[src/rtl/kmeans_acc_block_param_if.sv]
`default_nettype none
// ============================================================================
//  Module   : kmeans_acc_block_param_if
//  Purpose  : Sample-in / centroid-drain bundle for the k-means accumulator.
//             The slave side is the accumulator. The master side is the
//             surrounding pipeline, which supplies samples and consumes
//             drain records.
//  Revision : 1.0 - initial release
// ============================================================================
interface kmeans_acc_block_param_if #(
    parameter int centroid_qty_bits        = 2,
    parameter int dims                     = 2,
    parameter int input_data_width         = 8,
    parameter int input_data_qty_bit_width = 8,
    parameter int acc_width                = 16
) ();

    // Phase control
    logic                                  start;
    logic                                  busy;
    logic                                  done;

    // Sample input from the distance pipeline
    logic                                  in_valid;
    logic                                  in_last;
    logic [dims*input_data_width-1:0]      in_data;
    logic [centroid_qty_bits-1:0]          in_centroid;

    // Drain output to the centroid-update stage
    logic                                  out_valid;
    logic                                  out_ready;
    logic [centroid_qty_bits-1:0]          out_centroid;
    logic [dims*acc_width-1:0]             out_acc;
    logic [input_data_qty_bit_width:0]     out_count;
    logic                                  out_empty;
    logic                                  out_overflow;

    modport master (
        output start, in_valid, in_last, in_data, in_centroid, out_ready,
        input  busy, done, out_valid, out_centroid, out_acc, out_count,
               out_empty, out_overflow
    );

    modport slave (
        input  start, in_valid, in_last, in_data, in_centroid, out_ready,
        output busy, done, out_valid, out_centroid, out_acc, out_count,
               out_empty, out_overflow
    );

endinterface
`default_nettype wire

[src/rtl/kmeans_acc_block_param.sv]
`default_nettype none
// ============================================================================
//  Module   : kmeans_acc_block_param
//  Purpose  : Parametrised k-means centroid accumulator. It sums samples per
//             centroid and per dimension, with saturating sums and counts and
//             sticky overflow flags. After the last sample it drains one
//             record per centroid through a valid/ready handshake.
//  Revision : 1.0 - initial release
// ============================================================================
module kmeans_acc_block_param #(
    parameter int centroid_qty_bits        = 2,
    parameter int dims                     = 2,
    parameter int input_data_width         = 8,
    parameter int input_data_qty_bit_width = 8,
    parameter int acc_width                = 16
) (
    input  wire logic                 clk,
    input  wire logic                 rst,
    kmeans_acc_block_param_if.slave   bus
);

    // acc_width must be at least input_data_width. A single sample is
    // zero-extended and added, so the carry-out bit alone flags overflow.
    localparam int k_qty     = 1 << centroid_qty_bits;
    localparam int cnt_width = input_data_qty_bit_width + 1;
    localparam int pad_width = acc_width + 1 - input_data_width;
    localparam logic [centroid_qty_bits-1:0] last_idx = '1;

    typedef enum logic [1:0] {
        IDLE  = 2'd0,
        ACC   = 2'd1,
        DRAIN = 2'd2,
        DONE  = 2'd3
    } state_t;

    state_t                          state;
    state_t                          state_next;
    logic [centroid_qty_bits-1:0]    drain_idx;

    logic                            clear;
    logic                            accept;
    logic                            fire;
    logic                            draining;

    // Per-centroid views of the storage, used by the drain multiplexer
    logic [dims*acc_width-1:0]       acc_row [k_qty];
    logic [cnt_width-1:0]            cnt_row [k_qty];
    logic [k_qty-1:0]                ovf_row;

    assign clear    = (state == IDLE)  && bus.start;
    assign accept   = (state == ACC)   && bus.in_valid;
    assign draining = (state == DRAIN);
    assign fire     = draining && bus.out_ready;

    // Phase state register
    always_ff @(posedge clk or negedge rst) begin
        if (!rst) begin
            state <= IDLE;
        end else begin
            state <= state_next;
        end
    end

    // Phase transitions: start -> accumulate -> drain K records -> done pulse
    always_comb begin
        state_next = state;
        case (state)
            IDLE:    if (bus.start)                        state_next = ACC;
            ACC:     if (bus.in_valid && bus.in_last)      state_next = DRAIN;
            DRAIN:   if (bus.out_ready && drain_idx == last_idx) state_next = DONE;
            DONE:    state_next = IDLE;
            default: state_next = IDLE;
        endcase
    end

    // Drain index: rewinds on the last sample and advances on each handshake
    always_ff @(posedge clk or negedge rst) begin
        if (!rst) begin
            drain_idx <= '0;
        end else if (accept && bus.in_last) begin
            drain_idx <= '0;
        end else if (fire) begin
            drain_idx <= drain_idx + 1'b1;
        end
    end

    for (genvar k = 0; k < k_qty; k++) begin : g_cent
        logic                       hit;
        logic                       cnt_full;
        logic [dims-1:0]            dim_ovf;
        logic [dims*acc_width-1:0]  acc_q;
        logic [dims*acc_width-1:0]  acc_d;
        logic [cnt_width-1:0]       cnt_q;
        logic                       ovf_q;

        assign hit      = accept && (bus.in_centroid == centroid_qty_bits'(k));
        assign cnt_full = &cnt_q;

        for (genvar d = 0; d < dims; d++) begin : g_dim
            logic [acc_width:0] data_ext;
            logic [acc_width:0] sum;

            assign data_ext = {{pad_width{1'b0}},
                               bus.in_data[d*input_data_width +: input_data_width]};
            assign sum      = {1'b0, acc_q[d*acc_width +: acc_width]} + data_ext;
            assign dim_ovf[d] = sum[acc_width];
            assign acc_d[d*acc_width +: acc_width] =
                sum[acc_width] ? {acc_width{1'b1}} : sum[acc_width-1:0];
        end

        // Single-cycle read-modify-write of this centroid's sums, count and flag
        always_ff @(posedge clk or negedge rst) begin
            if (!rst) begin
                acc_q <= '0;
                cnt_q <= '0;
                ovf_q <= 1'b0;
            end else if (clear) begin
                acc_q <= '0;
                cnt_q <= '0;
                ovf_q <= 1'b0;
            end else if (hit) begin
                acc_q <= acc_d;
                if (!cnt_full) begin
                    cnt_q <= cnt_q + 1'b1;
                end
                if ((|dim_ovf) || cnt_full) begin
                    ovf_q <= 1'b1;
                end
            end
        end

        assign acc_row[k] = acc_q;
        assign cnt_row[k] = cnt_q;
        assign ovf_row[k] = ovf_q;
    end

    // Drain record is read straight from storage and is forced to zero outside DRAIN
    assign bus.out_valid    = draining;
    assign bus.out_centroid = draining ? drain_idx          : '0;
    assign bus.out_acc      = draining ? acc_row[drain_idx] : '0;
    assign bus.out_count    = draining ? cnt_row[drain_idx] : '0;
    assign bus.out_empty    = draining && (cnt_row[drain_idx] == '0);
    assign bus.out_overflow = draining && ovf_row[drain_idx];
    assign bus.busy         = (state != IDLE);
    assign bus.done         = (state == DONE);

endmodule
`default_nettype wire
[src/flat_wrapper.sv]
// flat-port wrapper written by rule: the top's interface ports become plain ports
module kmeans_acc_block_param_flat 
#(
    parameter int centroid_qty_bits        = 2,
    parameter int dims                     = 2,
    parameter int input_data_width         = 8,
    parameter int input_data_qty_bit_width = 8,
    parameter int acc_width                = 16
)
  (clk, rst, bus_start, bus_in_valid, bus_in_last, bus_in_data, bus_in_centroid, bus_out_ready, bus_busy, bus_done, bus_out_valid, bus_out_centroid, bus_out_acc, bus_out_count, bus_out_empty, bus_out_overflow);
  kmeans_acc_block_param_if #(.centroid_qty_bits(centroid_qty_bits), .dims(dims), .input_data_width(input_data_width), .input_data_qty_bit_width(input_data_qty_bit_width), .acc_width(acc_width)) bus_i ();
  input  wire logic clk;
  input  wire logic rst;
  input wire logic [$bits(bus_i.start)-1:0] bus_start;
  input wire logic [$bits(bus_i.in_valid)-1:0] bus_in_valid;
  input wire logic [$bits(bus_i.in_last)-1:0] bus_in_last;
  input wire logic [$bits(bus_i.in_data)-1:0] bus_in_data;
  input wire logic [$bits(bus_i.in_centroid)-1:0] bus_in_centroid;
  input wire logic [$bits(bus_i.out_ready)-1:0] bus_out_ready;
  output wire logic [$bits(bus_i.busy)-1:0] bus_busy;
  output wire logic [$bits(bus_i.done)-1:0] bus_done;
  output wire logic [$bits(bus_i.out_valid)-1:0] bus_out_valid;
  output wire logic [$bits(bus_i.out_centroid)-1:0] bus_out_centroid;
  output wire logic [$bits(bus_i.out_acc)-1:0] bus_out_acc;
  output wire logic [$bits(bus_i.out_count)-1:0] bus_out_count;
  output wire logic [$bits(bus_i.out_empty)-1:0] bus_out_empty;
  output wire logic [$bits(bus_i.out_overflow)-1:0] bus_out_overflow;
  assign bus_i.start = bus_start;
  assign bus_i.in_valid = bus_in_valid;
  assign bus_i.in_last = bus_in_last;
  assign bus_i.in_data = bus_in_data;
  assign bus_i.in_centroid = bus_in_centroid;
  assign bus_i.out_ready = bus_out_ready;
  assign bus_busy = bus_i.busy;
  assign bus_done = bus_i.done;
  assign bus_out_valid = bus_i.out_valid;
  assign bus_out_centroid = bus_i.out_centroid;
  assign bus_out_acc = bus_i.out_acc;
  assign bus_out_count = bus_i.out_count;
  assign bus_out_empty = bus_i.out_empty;
  assign bus_out_overflow = bus_i.out_overflow;
  kmeans_acc_block_param #(.centroid_qty_bits(centroid_qty_bits), .dims(dims), .input_data_width(input_data_width), .input_data_qty_bit_width(input_data_qty_bit_width), .acc_width(acc_width)) u_core (.clk(clk), .rst(rst), .bus(bus_i));
endmodule
[config.mk]
export PLATFORM = ihp-sg13g2
export DESIGN_NAME = kmeans_acc_block_param_flat
export DESIGN_NICKNAME = d
export VERILOG_FILES = /design/src/rtl/kmeans_acc_block_param_if.sv /design/src/rtl/kmeans_acc_block_param.sv /design/src/flat_wrapper.sv
export SDC_FILE = /design/constraint.sdc
export NUM_CORES = 1
export LEC_CHECK = 0
export BUFFER_PORTS_ARGS = -buffer_cell sg13g2_buf_4
export CAP_MARGIN = 20
export CORE_MARGIN = 20
export CORE_UTILIZATION = 30
export CTS_BUF_LIST = sg13g2_buf_4 sg13g2_buf_8
export DETAILED_ROUTE_END_ITERATION = 16
export GPL_TIMING_DRIVEN = 0
export SLEW_MARGIN = 20
export SYNTH_ARGS = -nofsm -noshare
export SYNTH_HDL_FRONTEND = slang
export SYNTH_SLANG_ARGS = --single-unit
[constraint.sdc]
create_clock -name clk -period 2.11 [get_ports clk]
set_clock_uncertainty 0.1 [all_clocks]
set_input_delay 0.1055 -clock clk [delete_from_list [all_inputs] [get_ports clk]]
set_output_delay 0.1055 -clock clk [all_outputs]
set_load 0.05 [all_outputs]
==> flow_metrics.tcl, run 1 <==
set metrics [dict create \
    status "finished, violations left" \
    violations "max-fanout violations" \
    die_area_um2 104000 \
    timing.rr.start "u_core.g_cent[1].acc_q[8]" \
    synthXorXnorAreaFrac_pct 4.91 \
    use_metal3_pct 13.9 \
    die_w_um 323 \
    startpoint_type "flop" \
    drc 0 \
    wl_metal4_um 2630 \
    end_kind "flop" \
    clock.fmax_mhz 495 \
    syn2layout_area_growth_pct 13.4 \
    yosys.area.top_type "dfrbpq_1" \
    path_clk_slew_ns 0.03 \
    peakVddDrop_mv 14.9 \
    fin_nets 1902 \
    period_share_pct 95.8 \
    yosysMostFrequentCell "dfrbpq_1" \
    gp_congestion 0.485 \
    startpoint "u_core.g_cent[1].acc_q[8]" \
    yosys-top-cells-area "dfrbpq_1, mux4_1, a221oi_1" \
    final.min_clock_period_ns 2.02 \
    hold_viol 0 \
    syn_inst 1642 \
    syn_area_per_cell_um2 14.6 \
    htree_levels 5 \
    synth.area.mux_share_pct 7.37 \
    dr_wl_metal3_um 31200 \
    std_cell_rows 74 \
    tightest_slew_ns 0.369 \
    drive_gt1_share_pct 13.3 \
    power_density_nw_per_um2 470 \
    max_cap_violations 0 \
    grt_max_degree 17 \
    hold_path.class "in2reg" \
    ys_types 39 \
    grt_overflow 0 \
    netlist_area_um2 23900 \
    regArea_um2 8430 \
    setup_viol 0 \
    synth_comb_area_leader "simple AND/OR/NAND/NOR gates" \
    slew_headroom_pct 85.3 \
    synthFlopType "dfrbpq_1" \
    wire_per_inst_um 33.7 \
    critPathCapture "u_core.g_cent[1].acc_q[4]" \
    grtUsageTotal_pct 7.93 \
    synth_compound_area_share_pct 15.4 \
    holdCritStartpoint "bus_start" \
    r2r_slack_ns 0.09 \
    cp.arrival_ns 2.08 \
    synth_seq_cells 172 \
    antenna_cells 0 \
    path_class "reg2reg" \
    path_max_fanout 8 \
    io_pins 72 \
    drtIter0Drc 794 \
    fillers 5154 \
    syn-num-nets 1666 \
    num_tap_cells 0 \
    wl_metal2_um 29700 \
    vias 12860 \
    start_util_pct 30.3 \
    placed_cell_area_um2 25500 \
    die_h_um 323 \
    port_buffers 54 \
    ys_seq_area_share_pct 35.2 \
    antenna_left 0 \
    cts_root_buf "buf_8" \
    gr-usage-metal2_pct 18.1 \
    r2r.worst_path.cells 15 \
    clockBufferDepth 3 \
    vias_per_cell 6.81 \
    cts_tree "built" \
    grt-busiest-layer "Metal2" \
    grt_pass1_vias 12400 \
    wl_um 63700 \
    use_metal4_pct 0.0741 \
    slew_viol_final 0 \
    multi_input_area_um2 12600 \
    core_area_um2 78900 \
    reg2reg_to "u_core.g_cent[1].acc_q[4]" \
    synth_warnings 1 \
    antenna_found_initial 0 \
    insertion_delay_ns 0.32 \
    power_mw 12.7 \
    fin_area_um2 27100 \
    drt_pass1_iterations 5 \
    grt_first_pass_wirelength_um 93800 \
    ys_top_cells_by_count "dfrbpq_1, buf_1, and2_1" \
    required_ns 2.17 \
    dpl.hpwl_um 50500 \
    drv_fanout 1 \
    yosys.area_share.simple_pct 24.8 \
    numCtsBuffers 49 \
    p_leak_nw 3370 \
    clock-sinks 172 \
    synth_top_area_share_pct 35.2 \
]
## cells in the final DEF, fill, tap and decap left out, types with 65 or more instances in the layout
cell type and instances:
a21oi_1 86, a221oi_1 98, and2_1 138, buf_1 258, buf_2 69, buf_4 80, buf_8 70, dfrbpq_1 170
inv_1 102, nand2_1 87, nand3_1 77, nor2_1 134, nor3_1 65, o21ai_1 116
## area by class of cell
class / count / share of cell area (%)
buffer: 244 / 8.96
clock buffer: 49 / 4.26
inverter: 97 / 2.00
clock inverter: 12 / 0.241
multi-input combinational: 1124 / 46.4
sequential: 172 / 31.0
timing repair buffer: 190 / 7.13
## cells by family (layout without fill, tap and decap cells)
| logic type | Yosys count | in the layout |
|---|---|---|
| compound gates | 336 | 336 |
| flops | 172 | 172 |
| mux | 51 | 51 |
| buf+inv | 346 | 592 |
| xor+xnor | 81 | 81 |
| simple gates | 656 | 656 |
## power by group
part / internal, mW / switching, mW
clock: 1.72 / 1.08
combinational: 2.00 / 2.54
sequential: 5.22 / 0.187
total: 8.94 / 3.81
## per-stage QoR
stage / setup TNS, ns / setup slack [ns] / hold slack (ns) / instances / utilization, %
6_report: 0 / 0.0878 / 0.0341 / 1888 / 34.4
5_1_grt: -0.00539 / -0.00464 / 0.00865 / 1888 / 34.4
4_1_cts: 0 / 0.00456 / 0.00295 / 1875 / 34.1
3_5_place_dp: -8.34 / -0.251 / 0.179 / 1809 / 32.4
3_3_place_gp: 0 / 0.0791 / 0.174 / 1696 / 31.3
2_1_floorplan: 0 / 0.416 / 0.103 / 1642 / -
## sequential cells by signal (all words and copies together) (netlist names)
signal / flops
u_core.g_cent.acc_q: 128
u_core.state: 2
u_core.g_cent.ovf_q: 4
u_core.g_cent.cnt_q: 36
u_core.drain_idx: 2
## worst min-delay path by stage
stage / endpoint / slack (ns) / depth (start not counted)
after floorplan: u_core.drain_idx[0] / 0.10 / 0
after global placement: u_core.g_cent[3].ovf_q / 0.17 / 2
after detailed placement: u_core.g_cent[1].ovf_q / 0.18 / 2
after CTS: u_core.g_cent[0].acc_q[8] / 0.003 / 3
after global routing: u_core.g_cent[3].acc_q[0] / 0.009 / 4
final: u_core.g_cent[0].acc_q[8] / 0.03 / 3
## per-layer routing
| layer | vias to the layer above | part of all wire, % |
|---|---|---|
| Metal5 | - | 0.23 |
| Metal4 | 16 | 4.1 |
| Metal3 | 478 | 49 |
| Metal2 | 6048 | 47 |
| Metal1 | 6318 | - |
## worst max-delay path, stage by stage (launching register included)
cell	delay, ns
dfrbpq_1	0.17
buf_4	0.10
and2_1	0.10
and2_1	0.11
and2_1	0.09
buf_2	0.09
and3_1	0.12
buf_1	0.10
nand3_1	0.11
buf_4	0.12
a21oi_1	0.08
buf_4	0.13
buf_4	0.14
nor2_1	0.05
buf_4	0.11
a221oi_1	0.16
## what timing repair did
action | 4_1_cts | 5_1_grt
resized for setup | 24 | 45
setup buffers | 3 | 18
endpoints found under the hold margin | 2 | 0
hold buffers | 2 | 0
endpoints found under the setup margin | 80 | 123
pin swaps | 3 | 29
Note: power is estimated with default switching activity, not from simulation.
==> run 2, diff against run 1 <==
==> constraint.sdc (replaced) <==
create_clock -name clk -period 2.11 [get_ports clk]
set_clock_uncertainty 0.1 [all_clocks]
set_input_delay 0.1055 -clock clk [delete_from_list [all_inputs] [get_ports clk]]
set_output_delay 0.1055 -clock clk [all_outputs]
set_load 0.1 [all_outputs]
==> run 2 against run 1 <==
  * Critical path depth is 3 lower
  * Critical endpoint is now u_core.g_cent[0].acc_q[28]
  * Worst setup slack improved by 0.0037 ns
  * The run still ends with max-fanout violations unresolved
  * Routed wire length barely moved
  * Die area unchanged
  * Count of clock-buffer cells in the layout is the same
  * Via count barely moved
  * Sequential power barely moved
==> flow_metrics.tcl, run 2 (synthesis gave the netlist of run 1 again) <==
set metrics [dict create \
    wl_um 63700 \
    fin_nets 1900 \
    grtUsageTotal_pct 7.92 \
    drt_pass1_iterations 5 \
    num_tap_cells 0 \
    numCtsBuffers 49 \
    wire_per_inst_um 33.8 \
    hold_end "u_core.g_cent[0].acc_q[8]" \
    wl_metal2_um 29900 \
    reg_top3 "u_core.g_cent.acc_q (128), u_core.g_cent.cnt_q (36), u_core.g_cent.ovf_q (4)" \
    worst_slack_ns 0.0916 \
    syn2layout_area_growth_pct 13.4 \
    grt_overflow 0 \
    status "finished, violations left" \
    p_leak_nw 3370 \
    cts_tree "built" \
    min_delay_path_depth 3 \
    cpPeakStageDelay_ns 0.24 \
    grt_max_degree 17 \
    io_pins 72 \
    regMostFlops "u_core.g_cent.acc_q" \
    vias_per_cell 6.82 \
    reg2reg_to "u_core.g_cent[0].acc_q[28]" \
    topRoutingLayerUsed "Metal5" \
    crit_path_cell_trace "buf_2 -> nand3_1 -> a221oi_1 -> buf_2 -> a221oi_1 -> or4_1 -> a21oi_1 -> nor2_1 -> buf_4 -> buf_2 -> nor3_1 -> mux2_1" \
    path_common_cell "buf_2" \
    die_h_um 323 \
    setup_tns_ns 0 \
    start_util_pct 30.3 \
    antenna_found_initial 0 \
    path_max_fanout 8 \
    setup_viol 0 \
    startpoint_type "flop" \
    end_kind "flop" \
    drtIter0Drc 817 \
    hold_path.class "in2reg" \
    period_share_pct 95.7 \
    grt_pass1_vias 12394 \
    r2r_slack_ns 0.09 \
    std_cell_rows 74 \
    clock-sinks 172 \
    dp.cells 1809 \
    final_cell_mix "buf_1, dfrbpq_1, and2_1" \
    max_cap_violations 0 \
    holdCritStartpoint "bus_start" \
    final_common_cell "buf_1" \
    clockBufferDepth 3 \
    power_mw 12.8 \
    die_w_um 323 \
    power_density_nw_per_um2 473 \
    drv_fanout 1 \
    critical-path-slowest-cell "or4_1" \
    utilization_pct 34.4 \
    timing.rr.start "u_core.g_cent[0].acc_q[17]" \
    hold_viol 0 \
    port_buffers 54 \
    path_clk_slew_ns 0.03 \
    slew_viol_final 0 \
    required_ns 2.20 \
    gp_congestion 0.485 \
    antenna_left 0 \
    grt_first_pass_wirelength_um 93700 \
    dr_wl_metal3_um 31200 \
    final.min_clock_period_ns 2.02 \
    drc 0 \
    violations "max-fanout violations" \
    pre_cts_ws_ns -0.282 \
    instances_no_fill 1886 \
    core_area_um2 78900 \
    cp.arrival_ns 2.11 \
    slew_headroom_pct 84.8 \
    tightest_slew_ns 0.382 \
    peakVddDrop_mv 14.6 \
    die_area_um2 104000 \
    htree_levels 5 \
    drive_gt1_share_pct 13.2 \
    cts_root_buf "buf_8" \
    dpl.hpwl_um 50500 \
    path_class "reg2reg" \
    largest_reg_flops 128 \
    wl_metal4_um 2510 \
    insertion_delay_ns 0.32 \
    antenna_cells 0 \
    r2r.worst_path.cells 12 \
    clock.fmax_mhz 495 \
    vias 12865 \
]
## run 2: layout make-up
cell class              instances  area, um2
fillers                      5151      51800
flip-flops and latches        172       8430
clock inverters                12       65.3
multi-input cells            1124      12600
inverters                      97        544
plain buffers                 243       2430
repair buffers                189       1950
clock buffers                  49       1160
## run 2: what timing repair did
action,in CTS,in global routing
gates resized for setup,27,44
hold buffers,2,0
endpoints found under the setup margin,81,121
setup buffers,3,17
pin swaps,3,33
endpoints found under the hold margin,2,0
## run 2: worst max-delay path by stage
stage | from | to
6_report | u_core.g_cent[0].acc_q[17] | u_core.g_cent[0].acc_q[28]
5_1_grt | u_core.g_cent[1].acc_q[17] | u_core.g_cent[1].acc_q[16]
4_1_cts | u_core.state[1] | bus_out_acc[20]
3_5_place_dp | u_core.state[1] | bus_out_acc[21]
3_3_place_gp | u_core.g_cent[3].acc_q[1] | u_core.g_cent[3].acc_q[0]
2_1_floorplan | u_core.drain_idx[0] | bus_out_acc[10]
## run 2: routing by layer
layer | up-vias | track usage [%]
Metal5 | - | 0
Metal4 | 11 | 0.0741
Metal3 | 479 | 13.9
Metal2 | 6064 | 18.1
Metal1 | 6311 | -
## run 2: stage by stage
step / hold slack, ns / area [um2]
6_report: 0.0369 / 27200
5_1_grt: 0.00865 / 27200
4_1_cts: 0.00295 / 26900
3_5_place_dp: 0.179 / 25500
3_3_place_gp: 0.174 / 24700
2_1_floorplan: 0.103 / 23900
## run 2: where the power goes
group | internal, mW | switching, mW
Combinational | 2.00 | 2.61
Clock | 1.72 | 1.09
Sequential | 5.22 | 0.204
Total | 8.94 | 3.90
## run 2: worst max-delay path: cells and delay by family, from the launching register on
kind / cells / cell delay [ns]
multiplexers: 1 / 0.18
AND/OR/NAND/NOR: 4 / 0.56
flip-flops: 1 / 0.17
buffers and inverters: 4 / 0.44
AO/OA/AOI/OAI: 3 / 0.46
==> run 3, diff against run 2 <==
--- a/config.mk
+++ b/config.mk
@@ -7,11 +7,14 @@
 export LEC_CHECK = 0
 export BUFFER_PORTS_ARGS = -buffer_cell sg13g2_buf_4
 export CAP_MARGIN = 20
+export CELL_PAD_IN_SITES_DETAIL_PLACEMENT = 1
+export CELL_PAD_IN_SITES_GLOBAL_PLACEMENT = 2
 export CORE_MARGIN = 20
 export CORE_UTILIZATION = 30
 export CTS_BUF_LIST = sg13g2_buf_4 sg13g2_buf_8
 export DETAILED_ROUTE_END_ITERATION = 16
 export GPL_TIMING_DRIVEN = 0
+export PLACE_DENSITY_LB_ADDON = 0.1
 export SLEW_MARGIN = 20
 export SYNTH_ARGS = -nofsm -noshare
 export SYNTH_HDL_FRONTEND = slang
==> run 3 against run 2 <==
  * The flow still finishes with violations (max-fanout violations)
  * Register-to-register slack hardly changed
  * Routed wire length is 17% higher
  * Global-route usage is 1.5 points higher
  * Core utilization is 0.56 points higher
  * Combinational power is 4% higher
  * Sequential power is 1% higher
  * Clock power hardly changed
==> flow_metrics.tcl, run 3 (synthesis gave the netlist of run 1 again) <==
set metrics [dict create \
    status "finished, violations left" \
    violations "max-fanout violations" \
    htree_levels 5 \
    die_w_um 323 \
    final_cell_mix "buf_1, dfrbpq_1, and2_1" \
    power_density_nw_per_um2 474 \
    end_kind "flop" \
    syn2layout_area_growth_pct 15.3 \
    grt_max_degree 17 \
    reg_top3 "u_core.g_cent.acc_q (128), u_core.g_cent.cnt_q (36), u_core.g_cent.ovf_q (4)" \
    io_pins 72 \
    slew_viol_final 0 \
    reg2reg_to "u_core.g_cent[2].acc_q[28]" \
    rsz0062_at_grt "true" \
    cpPeakStageDelay_ns 0.22 \
    cp.depth 13 \
    antenna_cells 0 \
    regArea_um2 8440 \
    antenna_found_initial 0 \
    tightest_slew_ns 0.387 \
    power_mw 13.1 \
    numCtsBuffers 49 \
    grt_overflow 0 \
    r2r.worst_path.cells 13 \
    startpoint_type "flop" \
    drt_pass1_iterations 5 \
    regMostFlops "u_core.g_cent.acc_q" \
    die_area_um2 104000 \
    cts_root_buf "buf_8" \
    start_util_pct 30.3 \
    drc 0 \
    antenna_left 0 \
    std_cell_rows 74 \
    critPathTopFamily "simple AND/OR/NAND/NOR gates" \
    cp.arrival_ns 2.11 \
    critical-path-slowest-cell "dfrbpq_2" \
    grt_pass1_vias 13159 \
    timing.rr.start "u_core.g_cent[2].acc_q[16]" \
    grt_first_pass_wirelength_um 108000 \
    wl_um 74500 \
    cts_tree "built" \
    clock.fmax_mhz 497 \
    core_area_um2 78900 \
    final_common_cell "buf_1" \
    drive_gt1_share_pct 14.8 \
    max_cap_violations 0 \
    p_leak_nw 3190 \
    drv_fanout 1 \
    setup_viol 0 \
    gp_congestion 0.468 \
    clock-sinks 172 \
    final.min_clock_period_ns 2.01 \
    critPathCapture "u_core.g_cent[2].acc_q[28]" \
    clockBufferDepth 3 \
    die_h_um 323 \
    hold_path.class "in2reg" \
    peakVddDrop_mv 14.4 \
    fin_area_um2 27600 \
    num_tap_cells 0 \
    crit_path_cell_trace "nand3_1 -> a221oi_1 -> buf_2 -> o21ai_1 -> o21ai_1 -> buf_1 -> and4_1 -> buf_4 -> buf_4 -> and3_1 -> buf_2 -> and4_1 -> nor3_1" \
    path_clk_slew_ns 0.03 \
    startpoint "u_core.g_cent[2].acc_q[16]" \
    required_ns 2.21 \
    fillers 5725 \
    multi_input_area_um2 12700 \
    insertion_delay_ns 0.33 \
    largest_reg_flops 128 \
    slew_headroom_pct 84.6 \
    grtUsageTotal_pct 9.44 \
    period_share_pct 95.4 \
    path_max_fanout 8 \
    wire_per_inst_um 39.1 \
    path_class "reg2reg" \
    dpl.hpwl_um 59600 \
    r2r_slack_ns 0.1 \
    fin_nets 1916 \
    path_buf_inv 5 \
    drtIter0Drc 527 \
    hold_viol 0 \
    vias 12576 \
    vias_per_cell 6.61 \
    placed_cell_area_um2 25600 \
    port_buffers 54 \
]
==> run 3: cell types whose count changed in the layout (fill, tap and decap cells not counted), moves of 3 or more <==
cell / before / now
dfrbpq_2: 2 / 7
buf_2: 65 / 61
nor4_2: 2 / 5
nor4_1: 9 / 6
dfrbpq_1: 170 / 165
buf_8: 72 / 79
buf_4: 80 / 91
==> run 3: layout make-up <==
type | instances | share of cell area [%]
Clock inverter | 12 | 0.237
Multi-Input combinational cell | 1124 | 45.9
Inverter | 97 | 1.97
Buffer | 237 | 8.78
Timing Repair Buffer | 211 | 8.39
Sequential cell | 172 | 30.6
Clock buffer | 49 | 4.19
==> run 3: worst min path at each step <==
stage	depth (start not counted)	startpoint	slack, ns	end
6_report	4	bus_in_data[7]	0.03	u_core.g_cent[3].acc_q[7]
5_1_grt	5	bus_in_last	0.01	u_core.state[0]
4_1_cts	5	bus_in_last	0.007	u_core.state[0]
3_5_place_dp	2	u_core.g_cent[2].ovf_q	0.18	u_core.g_cent[2].ovf_q
3_3_place_gp	2	u_core.g_cent[1].ovf_q	0.17	u_core.g_cent[1].ovf_q
2_1_floorplan	0	rst	0.10	u_core.drain_idx[0]
==> run 3: worst reg2reg max path: stages, from the launching register on <==
cell	delay, ns
dfrbpq_2	0.22
nand3_1	0.11
a221oi_1	0.15
buf_2	0.13
o21ai_1	0.14
o21ai_1	0.17
buf_1	0.11
and4_1	0.15
buf_4	0.10
buf_4	0.11
and3_1	0.12
buf_2	0.08
and4_1	0.16
nor3_1	0.03
==> run 3: timing repair <==
item                                    in CTS  in global routing
setup buffers                                7                 32
pin swaps                                    8                 39
gates resized for setup                     65                 63
endpoints found under the setup margin     152                162
hold endpoints to repair                     5                  0
hold buffers                                 4                  0
==> run 3: where the power goes <==
part | total [mW] | internal, mW | switching (mW)
clock | 2.83 | 1.72 | 1.11
combinational | 4.78 | 2.07 | 2.71
sequential | 5.48 | 5.23 | 0.250
==> run 3: metal layers <==
| metal | routed length [um] | global-route usage [%] | share of wire (%) | up-vias |
|---|---|---|---|---|
| Metal1 | - | - | - | 6337 |
| Metal2 | 38900 | 23.1 | 52 | 6058 |
| Metal3 | 34000 | 15.4 | 46 | 181 |
| Metal4 | 1600 | 0.0700 | 2.1 | 0 |
| Metal5 | 0 | 0 | 0 | - |
==> run 3: through the flow <==
stage               worst slack [ns]  TNS, ns  utilization [%]  cells  hold slack, ns
floorplan                      0.374        0                -   1642           0.103
global placement              -0.255   -0.981             31.3   1696           0.174
detailed placement            -0.509   -30.62             32.4   1810           0.176
CTS                          0.00296        0             34.3   1880         0.00717
global route                 -0.0457   -0.205             35.0   1902          0.0131
finish                        0.0979        0             35.0   1902          0.0348
